[src/rtl/y86_cc_unit_if.sv]
// y86_cc_unit_if: handshake/bus bundle for the Y86-64 condition-code unit.
//   master : execute-side producer of ALU results and condition queries
//   slave  : the condition-code unit itself
interface y86_cc_unit_if;
    // ALU result update channel
    logic        upd_valid;
    logic        upd_ready;
    logic [63:0] upd_val;
    logic        upd_ovf;
    logic        upd_setcc;
    logic        upd_exc;
    // condition query channel
    logic        q_valid;
    logic        q_ready;
    logic [3:0]  q_ifun;
    // query response (no backpressure)
    logic        r_valid;
    logic        r_cnd;
    logic        r_err;
    // status
    logic [2:0]  cc_o;
    logic        frozen_o;

    modport master (
        output upd_valid, upd_val, upd_ovf, upd_setcc, upd_exc,
        output q_valid, q_ifun,
        input  upd_ready, q_ready,
        input  r_valid, r_cnd, r_err, cc_o, frozen_o
    );

    modport slave (
        input  upd_valid, upd_val, upd_ovf, upd_setcc, upd_exc,
        input  q_valid, q_ifun,
        output upd_ready, q_ready,
        output r_valid, r_cnd, r_err, cc_o, frozen_o
    );
endinterface

[src/rtl/y86_cc_unit.sv]
// y86_cc_unit: Y86-64 condition-code register and jXX/cmovXX evaluator.
// ALU results arrive on the update channel; setcc results are captured in a
// one-deep pending register and committed on the following cycle. Queries
// get a registered one-cycle response pulse. An excepting instruction
// freezes the flags until reset.
// Optional feature macro: CC_BYPASS_EN -- when defined, queries are accepted
// while an update is pending and evaluated against the forwarded pending
// flags instead of stalling for one cycle.
module y86_cc_unit (
    input  logic                clk,
    input  logic                rst,
    y86_cc_unit_if.slave        bus
);

    typedef enum logic [1:0] {
        RUN    = 2'd0,
        PEND   = 2'd1,
        FROZEN = 2'd2
    } state_t;

    // flag vector layout {ZF,SF,OF}
    localparam logic [2:0] CC_RESET = 3'b100;

    state_t      r_state;
    state_t      w_state_nxt;

    logic [2:0]  r_cc;
    logic [2:0]  r_pcc;
    logic        r_rsp_valid;
    logic        r_rsp_cnd;
    logic        r_rsp_err;

    logic        w_upd_ready;
    logic        w_q_ready;
    logic        w_upd_fire;
    logic        w_q_fire;
    logic        w_load_pcc;
    logic        w_commit;
    logic [2:0]  w_new_flags;
    logic [2:0]  w_q_src;
    logic        w_q_cnd;
    logic        w_q_err;

    // Evaluate a Y86 condition function against a {ZF,SF,OF} flag vector.
    // Illegal codes evaluate false; legality is reported separately.
    function automatic logic f_cond(input logic [3:0] ifun, input logic [2:0] cc);
        logic zf;
        logic x;
        zf = cc[2];
        x  = cc[1] ^ cc[0];
        case (ifun)
            4'd0:    f_cond = 1'b1;
            4'd1:    f_cond = x | zf;
            4'd2:    f_cond = x;
            4'd3:    f_cond = zf;
            4'd4:    f_cond = ~zf;
            4'd5:    f_cond = ~x;
            4'd6:    f_cond = ~x & ~zf;
            default: f_cond = 1'b0;
        endcase
    endfunction

    assign w_upd_fire  = bus.upd_valid & w_upd_ready;
    assign w_q_fire    = bus.q_valid & w_q_ready;

    // Flags derived straight from the offered ALU result.
    assign w_new_flags = {(bus.upd_val == 64'd0), bus.upd_val[63], bus.upd_ovf};

`ifdef CC_BYPASS_EN
    // In PEND the pending flags are the youngest architectural view, so a
    // query accepted there reads them directly.
    assign w_q_src = (r_state == PEND) ? r_pcc : r_cc;
`else
    // Queries are never accepted in PEND, so committed flags are always current.
    assign w_q_src = r_cc;
`endif

    // A same-cycle update in RUN lands in pcc, not cc, so the query sees
    // the older flags as program order requires.
    assign w_q_cnd = f_cond(bus.q_ifun, w_q_src);
    assign w_q_err = (bus.q_ifun > 4'd6);

    // State register.
    always_ff @(posedge clk) begin
        if (rst) begin
            r_state <= RUN;
        end else begin
            r_state <= w_state_nxt;
        end
    end

    // Next-state logic and state-decoded handshake readies.
    always_comb begin
        w_state_nxt = r_state;
        w_upd_ready = 1'b0;
        w_q_ready   = 1'b1;
        w_load_pcc  = 1'b0;
        w_commit    = 1'b0;
        case (r_state)
            RUN: begin
                w_upd_ready = 1'b1;
                if (w_upd_fire) begin
                    // an exception wins over setcc and never touches the flags
                    if (bus.upd_exc) begin
                        w_state_nxt = FROZEN;
                    end else if (bus.upd_setcc) begin
                        w_load_pcc  = 1'b1;
                        w_state_nxt = PEND;
                    end
                end
            end
            PEND: begin
                w_commit    = 1'b1;
                w_state_nxt = RUN;
`ifdef CC_BYPASS_EN
                w_q_ready   = 1'b1;
`else
                w_q_ready   = 1'b0;
`endif
            end
            FROZEN: begin
                // only reset leaves FROZEN; queries are still served
                w_state_nxt = FROZEN;
            end
            default: begin
                w_state_nxt = RUN;
            end
        endcase
    end

    // Pending and committed flag registers.
    always_ff @(posedge clk) begin
        if (rst) begin
            r_pcc <= 3'b000;
            r_cc  <= CC_RESET;
        end else begin
            if (w_load_pcc) begin
                r_pcc <= w_new_flags;
            end
            if (w_commit) begin
                r_cc <= r_pcc;
            end
        end
    end

    // Query response: one-cycle valid pulse, data held between pulses.
    always_ff @(posedge clk) begin
        if (rst) begin
            r_rsp_valid <= 1'b0;
            r_rsp_cnd   <= 1'b0;
            r_rsp_err   <= 1'b0;
        end else begin
            r_rsp_valid <= w_q_fire;
            if (w_q_fire) begin
                r_rsp_cnd <= w_q_cnd;
                r_rsp_err <= w_q_err;
            end
        end
    end

    assign bus.upd_ready = w_upd_ready;
    assign bus.q_ready   = w_q_ready;
    assign bus.r_valid   = r_rsp_valid;
    assign bus.r_cnd     = r_rsp_cnd;
    assign bus.r_err     = r_rsp_err;
    assign bus.cc_o      = r_cc;
    assign bus.frozen_o  = (r_state == FROZEN);

endmodule

[src/flat_wrapper.sv]
// flat-port wrapper written by rule: the top's interface ports become plain ports
module y86_cc_unit_flat 
  (clk, rst, bus_upd_valid, bus_upd_val, bus_upd_ovf, bus_upd_setcc, bus_upd_exc, bus_q_valid, bus_q_ifun, bus_upd_ready, bus_q_ready, bus_r_valid, bus_r_cnd, bus_r_err, bus_cc_o, bus_frozen_o);
  y86_cc_unit_if bus_i ();
  input  logic clk;
  input  logic rst;
  input wire logic [$bits(bus_i.upd_valid)-1:0] bus_upd_valid;
  input wire logic [$bits(bus_i.upd_val)-1:0] bus_upd_val;
  input wire logic [$bits(bus_i.upd_ovf)-1:0] bus_upd_ovf;
  input wire logic [$bits(bus_i.upd_setcc)-1:0] bus_upd_setcc;
  input wire logic [$bits(bus_i.upd_exc)-1:0] bus_upd_exc;
  input wire logic [$bits(bus_i.q_valid)-1:0] bus_q_valid;
  input wire logic [$bits(bus_i.q_ifun)-1:0] bus_q_ifun;
  output wire logic [$bits(bus_i.upd_ready)-1:0] bus_upd_ready;
  output wire logic [$bits(bus_i.q_ready)-1:0] bus_q_ready;
  output wire logic [$bits(bus_i.r_valid)-1:0] bus_r_valid;
  output wire logic [$bits(bus_i.r_cnd)-1:0] bus_r_cnd;
  output wire logic [$bits(bus_i.r_err)-1:0] bus_r_err;
  output wire logic [$bits(bus_i.cc_o)-1:0] bus_cc_o;
  output wire logic [$bits(bus_i.frozen_o)-1:0] bus_frozen_o;
  assign bus_i.upd_valid = bus_upd_valid;
  assign bus_i.upd_val = bus_upd_val;
  assign bus_i.upd_ovf = bus_upd_ovf;
  assign bus_i.upd_setcc = bus_upd_setcc;
  assign bus_i.upd_exc = bus_upd_exc;
  assign bus_i.q_valid = bus_q_valid;
  assign bus_i.q_ifun = bus_q_ifun;
  assign bus_upd_ready = bus_i.upd_ready;
  assign bus_q_ready = bus_i.q_ready;
  assign bus_r_valid = bus_i.r_valid;
  assign bus_r_cnd = bus_i.r_cnd;
  assign bus_r_err = bus_i.r_err;
  assign bus_cc_o = bus_i.cc_o;
  assign bus_frozen_o = bus_i.frozen_o;
  y86_cc_unit u_core (.clk(clk), .rst(rst), .bus(bus_i));
endmodule
[config.mk]
export PLATFORM = ihp-sg13g2
export DESIGN_NAME = y86_cc_unit_flat
export DESIGN_NICKNAME = d
export VERILOG_FILES = /design/src/rtl/y86_cc_unit_if.sv /design/src/rtl/y86_cc_unit.sv /design/src/flat_wrapper.sv
export SDC_FILE = /design/constraint.sdc
export NUM_CORES = 1
export LEC_CHECK = 0
export ABC_AREA = 1
export BUFFER_PORTS_ARGS = -buffer_cell sg13g2_buf_2
export CAP_MARGIN = 20
export CORE_AREA = 18 18 81 84
export DETAILED_ROUTE_END_ITERATION = 6
export DIE_AREA = 0 0 99 102
export PLACE_DENSITY_LB_ADDON = 0.15
export SLEW_MARGIN = 40
export SYNTH_ARGS = -nofsm -noshare
export SYNTH_HDL_FRONTEND = slang
export SYNTH_SLANG_ARGS = --single-unit
[constraint.sdc]
create_clock -name clk -period 1.5 [get_ports clk]
set_clock_uncertainty 0.05 [all_clocks]
set_input_delay 0.375 -clock clk [delete_from_list [all_inputs] [get_ports clk]]
set_output_delay 0.375 -clock clk [all_outputs]
set_load 0.01 [all_outputs]
[ihp-sg13g2_excerpts/config.mk]
# Some lines of ihp-sg13g2/config.mk
# The design's config.mk overrides what is set with ?=.
export DONT_USE_CELLS += \
sg13g2_lgcp_1 \
sg13g2_sighold \
sg13g2_slgcp_1 \
sg13g2_dfrbp_2
export IO_PLACER_V ?= Metal2
export IO_PLACER_H ?= Metal3
export MIN_ROUTING_LAYER    ?= Metal2
export MAX_ROUTING_LAYER    ?= Metal5
[ihp-sg13g2_excerpts/tech.lef]
# Some lines of ihp-sg13g2/lef/sg13g2_tech.lef
LAYER Metal2
  TYPE ROUTING ;
  DIRECTION VERTICAL ;
  PITCH 0.48 ;
  WIDTH 0.20 ;
END Metal2
LAYER Metal3
  TYPE ROUTING ;
  DIRECTION HORIZONTAL ;
  PITCH 0.42 ;
  WIDTH 0.20 ;
END Metal3
LAYER Metal4
  TYPE ROUTING ;
  DIRECTION VERTICAL ;
  PITCH 0.48 ;
  WIDTH 0.20 ;
END Metal4
LAYER Metal5
  TYPE ROUTING ;
  DIRECTION HORIZONTAL ;
  PITCH 0.42 ;
  WIDTH 0.20 ;
END Metal5
# Some lines of ihp-sg13g2/lef/sg13g2_stdcell.lef
SITE CoreSite
  CLASS CORE ;
  SIZE 0.48 BY 3.78 ;
END CoreSite
[ihp-sg13g2_excerpts/setRC.tcl]
# Some lines of ihp-sg13g2/setRC.tcl
# kohm/um and pF/um, for estimates until the routed wires are extracted.
set_layer_rc -layer Metal2 -resistance 2.53519E-03 -capacitance 1.69121E-04
set_layer_rc -layer Metal3 -resistance 1.54329E-03 -capacitance 1.82832E-04
set_layer_rc -layer Metal4 -resistance 6.31424E-04 -capacitance 1.66454E-04
set_layer_rc -layer Metal5 -resistance 6.84051E-04 -capacitance 8.57431E-05
set_wire_rc -signal -resistance 2.07259E-03 -capacitance 1.73072E-04
set_wire_rc -clock -resistance 2.48603E-03 -capacitance 1.44812E-04
[ihp-sg13g2_excerpts/cells.lib]
/* An excerpt, not the whole library; the values are those that the flow read. It holds, for a
   selection of cell families, the type with the most instances after synthesis (run 1). Some cells
   of the worst setup path after synthesis (run 1) are included. Delay tables are given for some
   arcs of that path, cut to the rows and columns near its slews and loads. Everything else is left
   out. */
/* ihp-sg13g2/lib/sg13g2_stdcell_typ_1p20V_25C.lib */
library (sg13g2_stdcell_typ_1p20V_25C) {
  delay_model : table_lookup;
  capacitive_load_unit (1,pf);
  leakage_power_unit : "1pW";
  time_unit : "1ns";
  voltage_unit : "1V";
  nom_temperature : 25;
  nom_voltage : 1.2;
  operating_conditions (sg13g2_stdcell_typ_1p20V_25C) {
    process : 1;
    temperature : 25;
    voltage : 1.2;
  }
  lu_table_template (TIMING_DELAY_7x7ds1) {
    variable_1 : input_net_transition;
    variable_2 : total_output_net_capacitance;
  }
  cell (sg13g2_a21oi_1) {
    area : 9.072;
    cell_leakage_power : 114.477;
    pin (Y) {
      direction : "output";
      function : "!((A1*A2)+B1)";
      max_capacitance : 0.3;
      timing () {
        related_pin : "A1";
        timing_sense : negative_unate;
        timing_type : combinational;
        cell_rise (TIMING_DELAY_7x7ds1) {
          index_1 ("0.0186, 0.0966, 0.174");
          index_2 ("0.001, 0.0234");
          values ( \
            "0.0469102, 0.178703", \
            "0.0726478, 0.211162", \
            "0.0867366, 0.238452" \
          );
        }
      }
    }
    pin (A1) {
      direction : "input";
      capacitance : 0.00301392;
    }
    pin (A2) {
      direction : "input";
      capacitance : 0.00304949;
    }
    pin (B1) {
      direction : "input";
      capacitance : 0.00287829;
    }
  }
  cell (sg13g2_nand2_1) {
    area : 7.2576;
    cell_leakage_power : 81.2456;
    pin (Y) {
      direction : "output";
      function : "!(A*B)";
      max_capacitance : 0.3;
      timing () {
        related_pin : "B";
        timing_sense : negative_unate;
        timing_type : combinational;
        cell_fall (TIMING_DELAY_7x7ds1) {
          index_1 ("0.0186, 0.0966");
          index_2 ("0.001, 0.0234");
          values ( \
            "0.0350609, 0.128175", \
            "0.0596944, 0.16506" \
          );
        }
      }
    }
    pin (A) {
      direction : "input";
      capacitance : 0.00288593;
    }
    pin (B) {
      direction : "input";
      capacitance : 0.00297812;
    }
  }
  cell (sg13g2_nor2_1) {
    area : 7.2576;
    cell_leakage_power : 82.9235;
    pin (Y) {
      direction : "output";
      function : "!(A+B)";
      max_capacitance : 0.3;
      timing () {
        related_pin : "A";
        timing_sense : negative_unate;
        timing_type : combinational;
        cell_rise (TIMING_DELAY_7x7ds1) {
          index_1 ("0.0186, 0.0966");
          index_2 ("0.001, 0.0234");
          values ( \
            "0.0419479, 0.172917", \
            "0.0656106, 0.20404" \
          );
        }
      }
    }
    pin (A) {
      direction : "input";
      capacitance : 0.00304068;
    }
    pin (B) {
      direction : "input";
      capacitance : 0.00291906;
    }
  }
}
### Word level (Yosys, flattened, before mapping)

Index checks and enable logic that the tools add are counted.

| storage, ports and cells | value |
|---|---|
| output and inout bits | 9 |
| word-level logic and storage cells | 40 |
| register bits after elaboration | 11 |
| input port bits | 75 |

| operators by class | value |
|---|---|
| reductions and logical operators | 4 |
| muxes and demuxes | 12 |
| eq/ne operators | 10 |
| $lt $le $gt $ge | 1 |
| bitwise gates (word level) | 7 |

Operator list:

| operator | number |
|---|---|
| 64-bit zero test | 1 |
| 4-bit by 3-bit == test with 1-bit output, second input constant | 3 |
| 4-bit by 2-bit == test with 1-bit output, second input constant | 2 |
| 1-bit 2-to-1 mux | 7 |
| 1-bit case mux with 7 select lines | 1 |
| 2-bit 2-to-1 mux | 3 |
| 4-bit by 1-bit == test with 1-bit output, second input constant | 1 |
| 4-bit by 3-bit > comparator with 1-bit output, second input constant | 1 |
| 4-bit zero test | 1 |
| 2-bit case mux with 2 select lines | 1 |
| 1-bit AND | 3 |
| 3-bit inequality test, second input constant | 1 |
| 2-bit by 1-bit == test with 1-bit output, second input constant | 1 |
| 2-bit == test, second input constant | 1 |
| 2-bit zero test | 1 |
| 2-bit by 1-bit inequality test with 1-bit output, second input constant | 1 |
| 1-bit NOT | 2 |
| 2-bit AND reduction | 1 |
| 1-bit bitwise OR | 1 |
| 1-bit XOR | 1 |

### Depth between registers and ports, before layout

Gate-level depths: netlist (run 1).

| depth | value |
|---|---|
| word-level depth | 5 |
| depth in mapped cells | 8 |
| depth with buffers taken out | 8 |

### Worst setup path before layout (run 1)

OpenSTA, ideal clock, no wires.

| timing | value |
|---|---|
| path type | input-to-reg |
| from | input bus_upd_val[8] |
| to | register u_core.r_pcc[2] |
| data arrival time | 0.754 ns |
| library setup time | 0.123 ns |
| setup slack | 0.572 ns |
| stages on the path | 7 |
| required time | 1.327 ns |
| cell sequence | nor2_1 -> nand2_1 -> nor2_1 -> nand2_1 -> nor2_1 -> nand2_1 -> a21oi_1 |

| on the way | value |
|---|---|
| longest elaborated chain between the ends | 1 |

Ends and longest elaborated chain:

| element | RTL line | text |
|---|---|---|
| start: declaration | flat_wrapper.sv:8 | `input wire logic [$bits(bus_i.upd_val)-1:0] bus_upd_val;` |
| 64-bit zero test | y86_cc_unit.sv:67 | `assign w_new_flags = {(bus.upd_val == 64'd0), bus.upd_val[63], bus.upd_ovf};` |
| end signal: assignment | y86_cc_unit.sv:138 | `r_pcc <= w_new_flags;` |
| end: declaration | y86_cc_unit.sv:28 | `logic [2:0] r_pcc;` |

Every way passes these cells.
A chain may end at the register's enable or synchronous reset.

### Worst setup path after layout (run 1)

| timing | value |
|---|---|
| from | register u_core.r_state[0] |
| to | output bus_q_ready |

| on the way | value |
|---|---|
| longest elaborated chain between the ends | 2 |

Ends and longest elaborated chain:

| element | RTL line | text |
|---|---|---|
| start: declaration | y86_cc_unit.sv:24 | `state_t r_state;` |
| start signal: assignment | y86_cc_unit.sv:88 | `r_state <= w_state_nxt;` |
| 2-bit by 1-bit == test with 1-bit output | y86_cc_unit.sv:99 | `case (r_state)` |
| 1-bit 2-to-1 mux | y86_cc_unit.sv:99 |  |
| end: declaration | flat_wrapper.sv:15 | `output wire logic [$bits(bus_i.q_ready)-1:0] bus_q_ready;` |

Every way passes these cells.

### Cells and area after synthesis (run 1), for the excerpt's cell types

Cells by type:

| cell | number | area of all instances (sq um) |
|---|---|---|
| nor2_1 | 47 | 341.1 |
| nand2_1 | 22 | 159.7 |
| a21oi_1 | 12 | 108.9 |
| types not in the excerpt (15) | 48 | 861.8 |
| all cells | 129 | 1,471.5 |

### Slew, load and delay along the worst setup path after synthesis (run 1)

OpenSTA, ideal clock, no wires.

| start of the path | value |
|---|---|
| path type | input-to-reg |
| arrival at the input port | 0.3750 ns |

Arcs:

| cell | pins | edge in and out | slew at the input (ns) | load (pF) | cell delay (ns) |
|---|---|---|---|---|---|
| nor2_1 | A to Y | fall to rise | 0.0000 | 0.0031 | 0.0484 |
| nand2_1 | B to Y | rise to fall | 0.0420 | 0.0031 | 0.0514 |
| nor2_1 | A to Y | fall to rise | 0.0343 | 0.0031 | 0.0591 |
| nand2_1 | B to Y | rise to fall | 0.0470 | 0.0031 | 0.0531 |
| nor2_1 | A to Y | fall to rise | 0.0352 | 0.0031 | 0.0594 |
| nand2_1 | B to Y | rise to fall | 0.0472 | 0.0030 | 0.0530 |
| a21oi_1 | A1 to Y | fall to rise | 0.0351 | 0.0014 | 0.0548 |

| end of the path | value |
|---|---|
| data arrival time | 0.7541 ns |
| required time | 1.3265 ns |
| setup slack | 0.5724 ns |

==> results of run 1 <==
==> sequential cells by signal (all words and copies together) (netlist names) <==
signal	flops
u_core.bus.r_cnd	1
u_core.bus.r_valid	1
u_core.r_state	2
u_core.r_pcc	3
u_core.bus.r_err	1
u_core.bus.cc_o	3
==> logic make-up after synthesis <==
family,share of synthesized area (%)
AND/OR/NAND/NOR,41.7
AO/OA/AOI/OAI,13.6
buffers and inverters,6.66
flip-flops,36.6
XOR/XNOR,0.986
other,0.493
==> cell usage in the layout, fill, tap and decap left out, drive strengths merged <==
cell type  count
a21oi         12
tiehi         11
o21ai         10
nor2          48
and2           2
dfrbpq        11
nand2b         3
inv           15
nand3          1
buf           86
xor2           1
nand2         24
nor3           2
==> per-layer routing <==
metal / track usage (%) / vias up / part of all wire [%]
Metal4: 0 / 0 / 1.1
Metal1: - / 594 / -
Metal3: 9.44 / 17 / 41
Metal2: 17.1 / 386 / 58
Metal5: 0 / - / 0
==> report_power, final <==
part / switching [uW] / total [uW] / internal, uW
clock network: 62.4 / 104 / 42.0
registers: 7.35 / 418 / 411
logic: 57.7 / 135 / 76.8
total: 127 / 657 / 530
==> worst max-delay path by stage <==
| stage | startpoint | end | slack, ns | cells past startpoint |
|---|---|---|---|---|
| after global placement | bus_upd_val[24] | u_core.r_pcc[2] | 0.46 | 8 |
| after CTS | u_core.r_state[0] | bus_q_ready | 0.31 | 4 |
| after detailed placement | bus_upd_exc | u_core.r_pcc[1] | 0.41 | 5 |
| final | u_core.r_state[0] | bus_q_ready | 0.32 | 4 |
| after floorplan | bus_upd_val[8] | u_core.r_pcc[2] | 0.57 | 7 |
| after global routing | u_core.r_state[0] | bus_q_ready | 0.25 | 4 |
==> cell type report <==
type | count | area (um^2) | share of cell area, %
tie | 11 | 79.8 | 3.43
clock buffer | 3 | 27.2 | 1.17
multi-input combinational | 103 | 827 | 35.5
inverter | 14 | 98.0 | 4.21
timing repair buffer | 83 | 753 | 32.3
clock inverter | 1 | 5.44 | 0.234
sequential | 11 | 539 | 23.1
==> worst max-delay path: stages (launching register included) <==
cell and delay [ns]:
dfrbpq_1 0.26, inv_8 0.04, nor2_2 0.14, inv_2 0.06, buf_2 0.09
==> through the flow <==
| step | hold slack (ns) | instance area (um^2) | instances | util [%] | setup WS, ns |
|---|---|---|---|---|---|
| floorplan | 0.217 | 1540 | 139 | - | 0.572 |
| global placement | 0.235 | 2300 | 222 | 57.3 | 0.456 |
| detailed placement | 0.236 | 2300 | 222 | 57.3 | 0.413 |
| CTS | 0.254 | 2330 | 226 | 58.1 | 0.311 |
| global route | 0.277 | 2330 | 226 | 58.1 | 0.250 |
| finish | 0.247 | 2330 | 226 | 58.1 | 0.321 |
==> summary.txt, run 1 <==
die width = 99 um
drt first pass iters = 4
Setup crit end kind = primary output
number of buffers created by CTS = 3
fill count = 264
vias in the first global route = 1068
top area cells in the synthesized netlist = dfrbpq_1, nor2_1, nand2_1
WHS Endpoint = u_core.bus.cc_o[1]
length in cells of the worst reg-to-reg path = 7
Vias/cell = 4.41
row cnt = 17
post-CTS sizing = 0
Max-Cap Viols = 0
core box area = 0.00401 mm^2
crit path max fanout = 7
initial antenna violation count = 0
Synth Cell Area = 0.00147 mm^2
leakage power = 0.111 uW
Die H = 102 um
final setup fails = 0
grt ovf = 0
tap cells = 0
register bit total from synthesis = 11
final WL = 4610 um
first-pass GRT wire length = 7030 um
max_slew headroom = 91.5%
GP Congestion = 0.595
worst reg2reg setup slack = 0.63 ns
Initial Utilization = 36.7%
hold violation count in the final report = 0
hold path start = u_core.r_pcc[1]
CTS tree = done
Slew @ Worst Pin = 0.212 ns
H-Tree Depth = 1
hold-fix buffers at CTS = 0
Top Ports = 84
fin. max-slew vios = 0
Setup crit start kind = flip-flop
share of post-route cells with drive strength above 1 = 41.6%
clock tree buffer depth = 2
antenna viol nets, final = 0
RSZ-0062 raised after global routing = false
Setup TNS = 0 ns
yosys warns = 1
Critical Path AT = 0.75 ns
most common library cells after synthesis = nor2_1, nand2_1, a21oi_1
pin count of the biggest net entering global routing = 9
Synth cell types = 18
status = finished, final reports clean
Metal4 wire len = 51 um
Crit Path Category = reg -> out
Hold/Removal Path Class = reg -> reg
post-synth top area cell = dfrbpq_1
Yosys top cell area share = 36.6%
PnR Total Power = 657 uW
die footprint = 0.0101 mm^2
DRC errors left = 0
most common flop cell mapped by yosys = dfrbpq_1
hold path cells = 2
Post-CTS Setup Repair Bufs = 0
Fmax = 848 MHz
NumNets Final = 302
Power Density = 282 mW/mm^2
worst vdd ir = 1.98 mV
1st-iter DRT viols = 23
DR vias = 997
Root Buffer = buf_2
Post-Synthesis Cells = 129
post-DP HPWL = 4190 um
Port Buffers = 83
antenna cells = 0
Clock Latency Late Sink = 0.17 ns
DR WL/cell = 20.4 um
Reg clk slew, reported paths = 0.06 ns
GRT Overall Usage = 6.45%
syn avg cell area = 11.4 um^2
Reg-to-Reg Start = u_core.r_state[0]
required time of the critical path = 1.07 ns
CTS sink count = 11
Metal2 wire length = 2680 um
Final min period = 1.18 ns
cell with the most instances after synthesis = nor2_1
WL Metal3 = 1870 um
worst r2r dst = u_core.bus.r_err
fin crit share = 78.6%
register area share after synthesis = 36.6%
Area growth, synth to finish = 58.3%
pins over their fanout limit = 0
Note: power is estimated with default switching activity, not from simulation.
==> run 2, diff against run 1 <==
--- a/config.mk
+++ b/config.mk
@@ -5,7 +5,7 @@
 export SDC_FILE = /design/constraint.sdc
 export NUM_CORES = 1
 export LEC_CHECK = 0
-export ABC_AREA = 1
+export ABC_AREA = 0
 export BUFFER_PORTS_ARGS = -buffer_cell sg13g2_buf_2
 export CAP_MARGIN = 20
 export CORE_AREA = 18 18 81 84
==> constraint.sdc (replaced) <==
create_clock -name clk -period 1.1 [get_ports clk]
set_clock_uncertainty 0.05 [all_clocks]
set_input_delay 0.275 -clock clk [delete_from_list [all_inputs] [get_ports clk]]
set_output_delay 0.275 -clock clk [all_outputs]
set_load 0.01 [all_outputs]
==> summary.txt, run 2 <==
tap cells = 0 (unchanged)
GRT Overall Usage = 6.15% (-0.29 points)
CP cell instances = nand2b_2 > buf_2
post-synth top area cell = dfrbpq_1
post-DP HPWL = 4020 um (-4.0%)
Setup crit end kind = primary output
Vias/cell = 4.89 (+11%)
DRC errors left = 0 (unchanged)
fin crit share = 93.4%
post-CTS sizing = 0 (unchanged)
initial antenna violation count = 0 (unchanged)
fin. max-slew vios = 0 (unchanged)
NumNets Final = 252 (-17%)
row cnt = 17 (unchanged)
CTS sink count = 11 (unchanged)
top area cells in the synthesized netlist = dfrbpq_1, nor4_2, nor4_1
Root Buffer = buf_2
setup ws final = 0.0729 ns (-0.248 ns)
cell with the most instances after synthesis = dfrbpq_1
drt first pass iters = 6 (+2)
Post-Synthesis Cells = 78 (-40%)
worst vdd ir = 3.89 mV (+96%)
Post-CTS Setup Repair Bufs = 0 (unchanged)
worst reg2reg setup slack = 0.15 ns (-0.48 ns)
most common library cells after synthesis = dfrbpq_1, nor4_2, nor4_1
required time of the critical path = 0.77 ns (-0.30 ns)
status = finished, final reports clean
crit path from = u_core.r_state[1]
clock tree buffer depth = 2 (unchanged)
hold violation count in the final report = 0 (unchanged)
leakage power = 0.126 uW (+13%)
crit path max fanout = 7 (unchanged)
pin count of the biggest net entering global routing = 8 (-1)
most common flop cell mapped by yosys = dfrbpq_1
RSZ-0062 raised after global routing = false
non-filler cells, final = 176 (-22%)
Initial Utilization = 32.9% (-3.8 points)
first-pass GRT wire length = 6580 um (-6.5%)
final WL = 4450 um (-3.4%)
Critical Path AT = 0.70 ns (-0.05 ns)
Crit Path Category = reg -> out
syn avg cell area = 16.9 um^2 (+48%)
Fmax = 974 MHz
DR WL/cell = 25.3 um (+24%)
Placed Cells = 172 (-23%)
Die H = 102 um (unchanged)
CTS tree = done
1st-iter DRT viols = 38 (+65%)
hold path start = bus_upd_ovf
Reg clk slew, reported paths = 0.06 ns (about the same)
die footprint = 0.0101 mm^2 (unchanged)
max_slew headroom = 88.3% (-3.3 points)
GP Congestion = 0.636 (+6.9%)
yosys warns = 1 (unchanged)
Area growth, synth to finish = 65.6%
Final min period = 1.03 ns
register bit total from synthesis = 11 (unchanged)
Port Buffers = 83 (unchanged)
Setup WS pre-CTS = -0.0327 ns (-0.446 ns)
H-Tree Depth = 1 (unchanged)
Synth cell types = 24 (+6)
pins over their fanout limit = 0 (unchanged)
antenna cells = 0 (unchanged)
Slew @ Worst Pin = 0.294 ns (+0.0820 ns)
Worst Path Buf+Inv = 1 (-2)
CP delay by family, top = flip-flops
CP max-delay cell = dfrbpq_1
number of buffers created by CTS = 3 (unchanged)
commonest non-fill, non-tap cell in the layout = buf_2
antenna viol nets, final = 0 (unchanged)
most frequent cells in the layout = buf_2, dfrbpq_1, tiehi, nor4_2, nor4_1
hold-fix buffers at CTS = 0 (unchanged)
Power Density = 389 mW/mm^2 (+38%)
Setup crit start kind = flip-flop
vias in the first global route = 915 (-14%)
Hold/Removal Path Class = in -> reg
core box area = 0.00401 mm^2 (unchanged)
Reg-to-Reg Start = u_core.bus.cc_o[0]
die width = 99 um (unchanged)
Yosys top cell area share = 40.9% (+4.2 points)
final setup fails = 0 (unchanged)
Clock Latency Late Sink = 0.16 ns (about the same)
Synth Cell Area = 0.00132 mm^2 (-10%)
register area share after synthesis = 40.9% (+4.2 points)
share of post-route cells with drive strength above 1 = 55.7% (+14 points)
max incr delay on CP = 0.22 ns (-0.04 ns)
Max-Cap Viols = 0 (unchanged)
DR vias = 861 (-14%)
Top Ports = 84 (unchanged)
grt ovf = 0 (unchanged)
[run 2: changes by cell type after synthesis, moves of 4 or more]
| cell | previous run | this run |
|---|---|---|
| nand4_1 | 0 | 4 |
| nor4_1 | 0 | 7 |
| nand2_1 | 22 | 4 |
| nor2b_1 | 0 | 4 |
| o21ai_1 | 10 | 4 |
| nor4_2 | 0 | 10 |
| nor2_1 | 47 | 4 |
| a21oi_1 | 12 | 6 |
| inv_1 | 10 | 3 |
[run 2: final timing paths]
| path | end | cells past startpoint |
|---|---|---|
| worst min register to register | u_core.bus.r_err | 2 |
| worst min-delay path | u_core.r_pcc[0] | 3 |
| worst max-delay path | bus_q_ready | 2 |
| worst max register to register | u_core.bus.r_cnd | 4 |
[run 2: worst min-delay path, stage by stage]
cell and delay (ns):
buf_2 0.06, nand2_1 0.03, a21oi_1 0.05
[run 2: cells by family after synthesis]
family,Yosys count,share of synthesized area (%)
simple gates,47,43.5
buf+inv,3,1.24
xor+xnor,1,1.10
compound gates,13,10.0
flops,11,40.9
mux,2,2.75
other cells,1,0.550
[run 2: where the power goes]
part | switching, uW | internal, uW
clock network | 80.9 | 57.2
registers | 6.15 | 550
logic | 61.3 | 94.8
total | 148 | 702
[run 2: area by class of cell]
type	instances	area (um^2)
Fill cell	237	1830
Timing Repair Buffer	84	760
Multi-Input combinational cell	63	757
Sequential cell	11	539
Tie cell	11	79.8
Clock buffer	3	27.2
Inverter	3	16.3
Clock inverter	1	5.44
[run 2: through the flow]
step | total power, uW | TNS [ns] | util [%] | hold WS (ns) | area (um^2)
global route | 885 | 0 | 54.5 | 0.227 | 2180
finish | 851 | 0 | 54.5 | 0.220 | 2180
global placement | 716 | -0.0411 | 53.7 | 0.226 | 2150
CTS | 855 | 0 | 54.5 | 0.217 | 2180
floorplan | 605 | 0 | - | 0.227 | 1390
detailed placement | 722 | -0.0327 | 53.7 | 0.233 | 2150
[run 2: routing by layer]
metal / track usage (%) / wire (um) / up-vias
Metal5: 0 / 0 / -
Metal3: 9.03 / 1810 / 10
Metal4: 0 / 47 / 0
Metal2: 16.3 / 2590 / 358
Metal1: - / - / 493
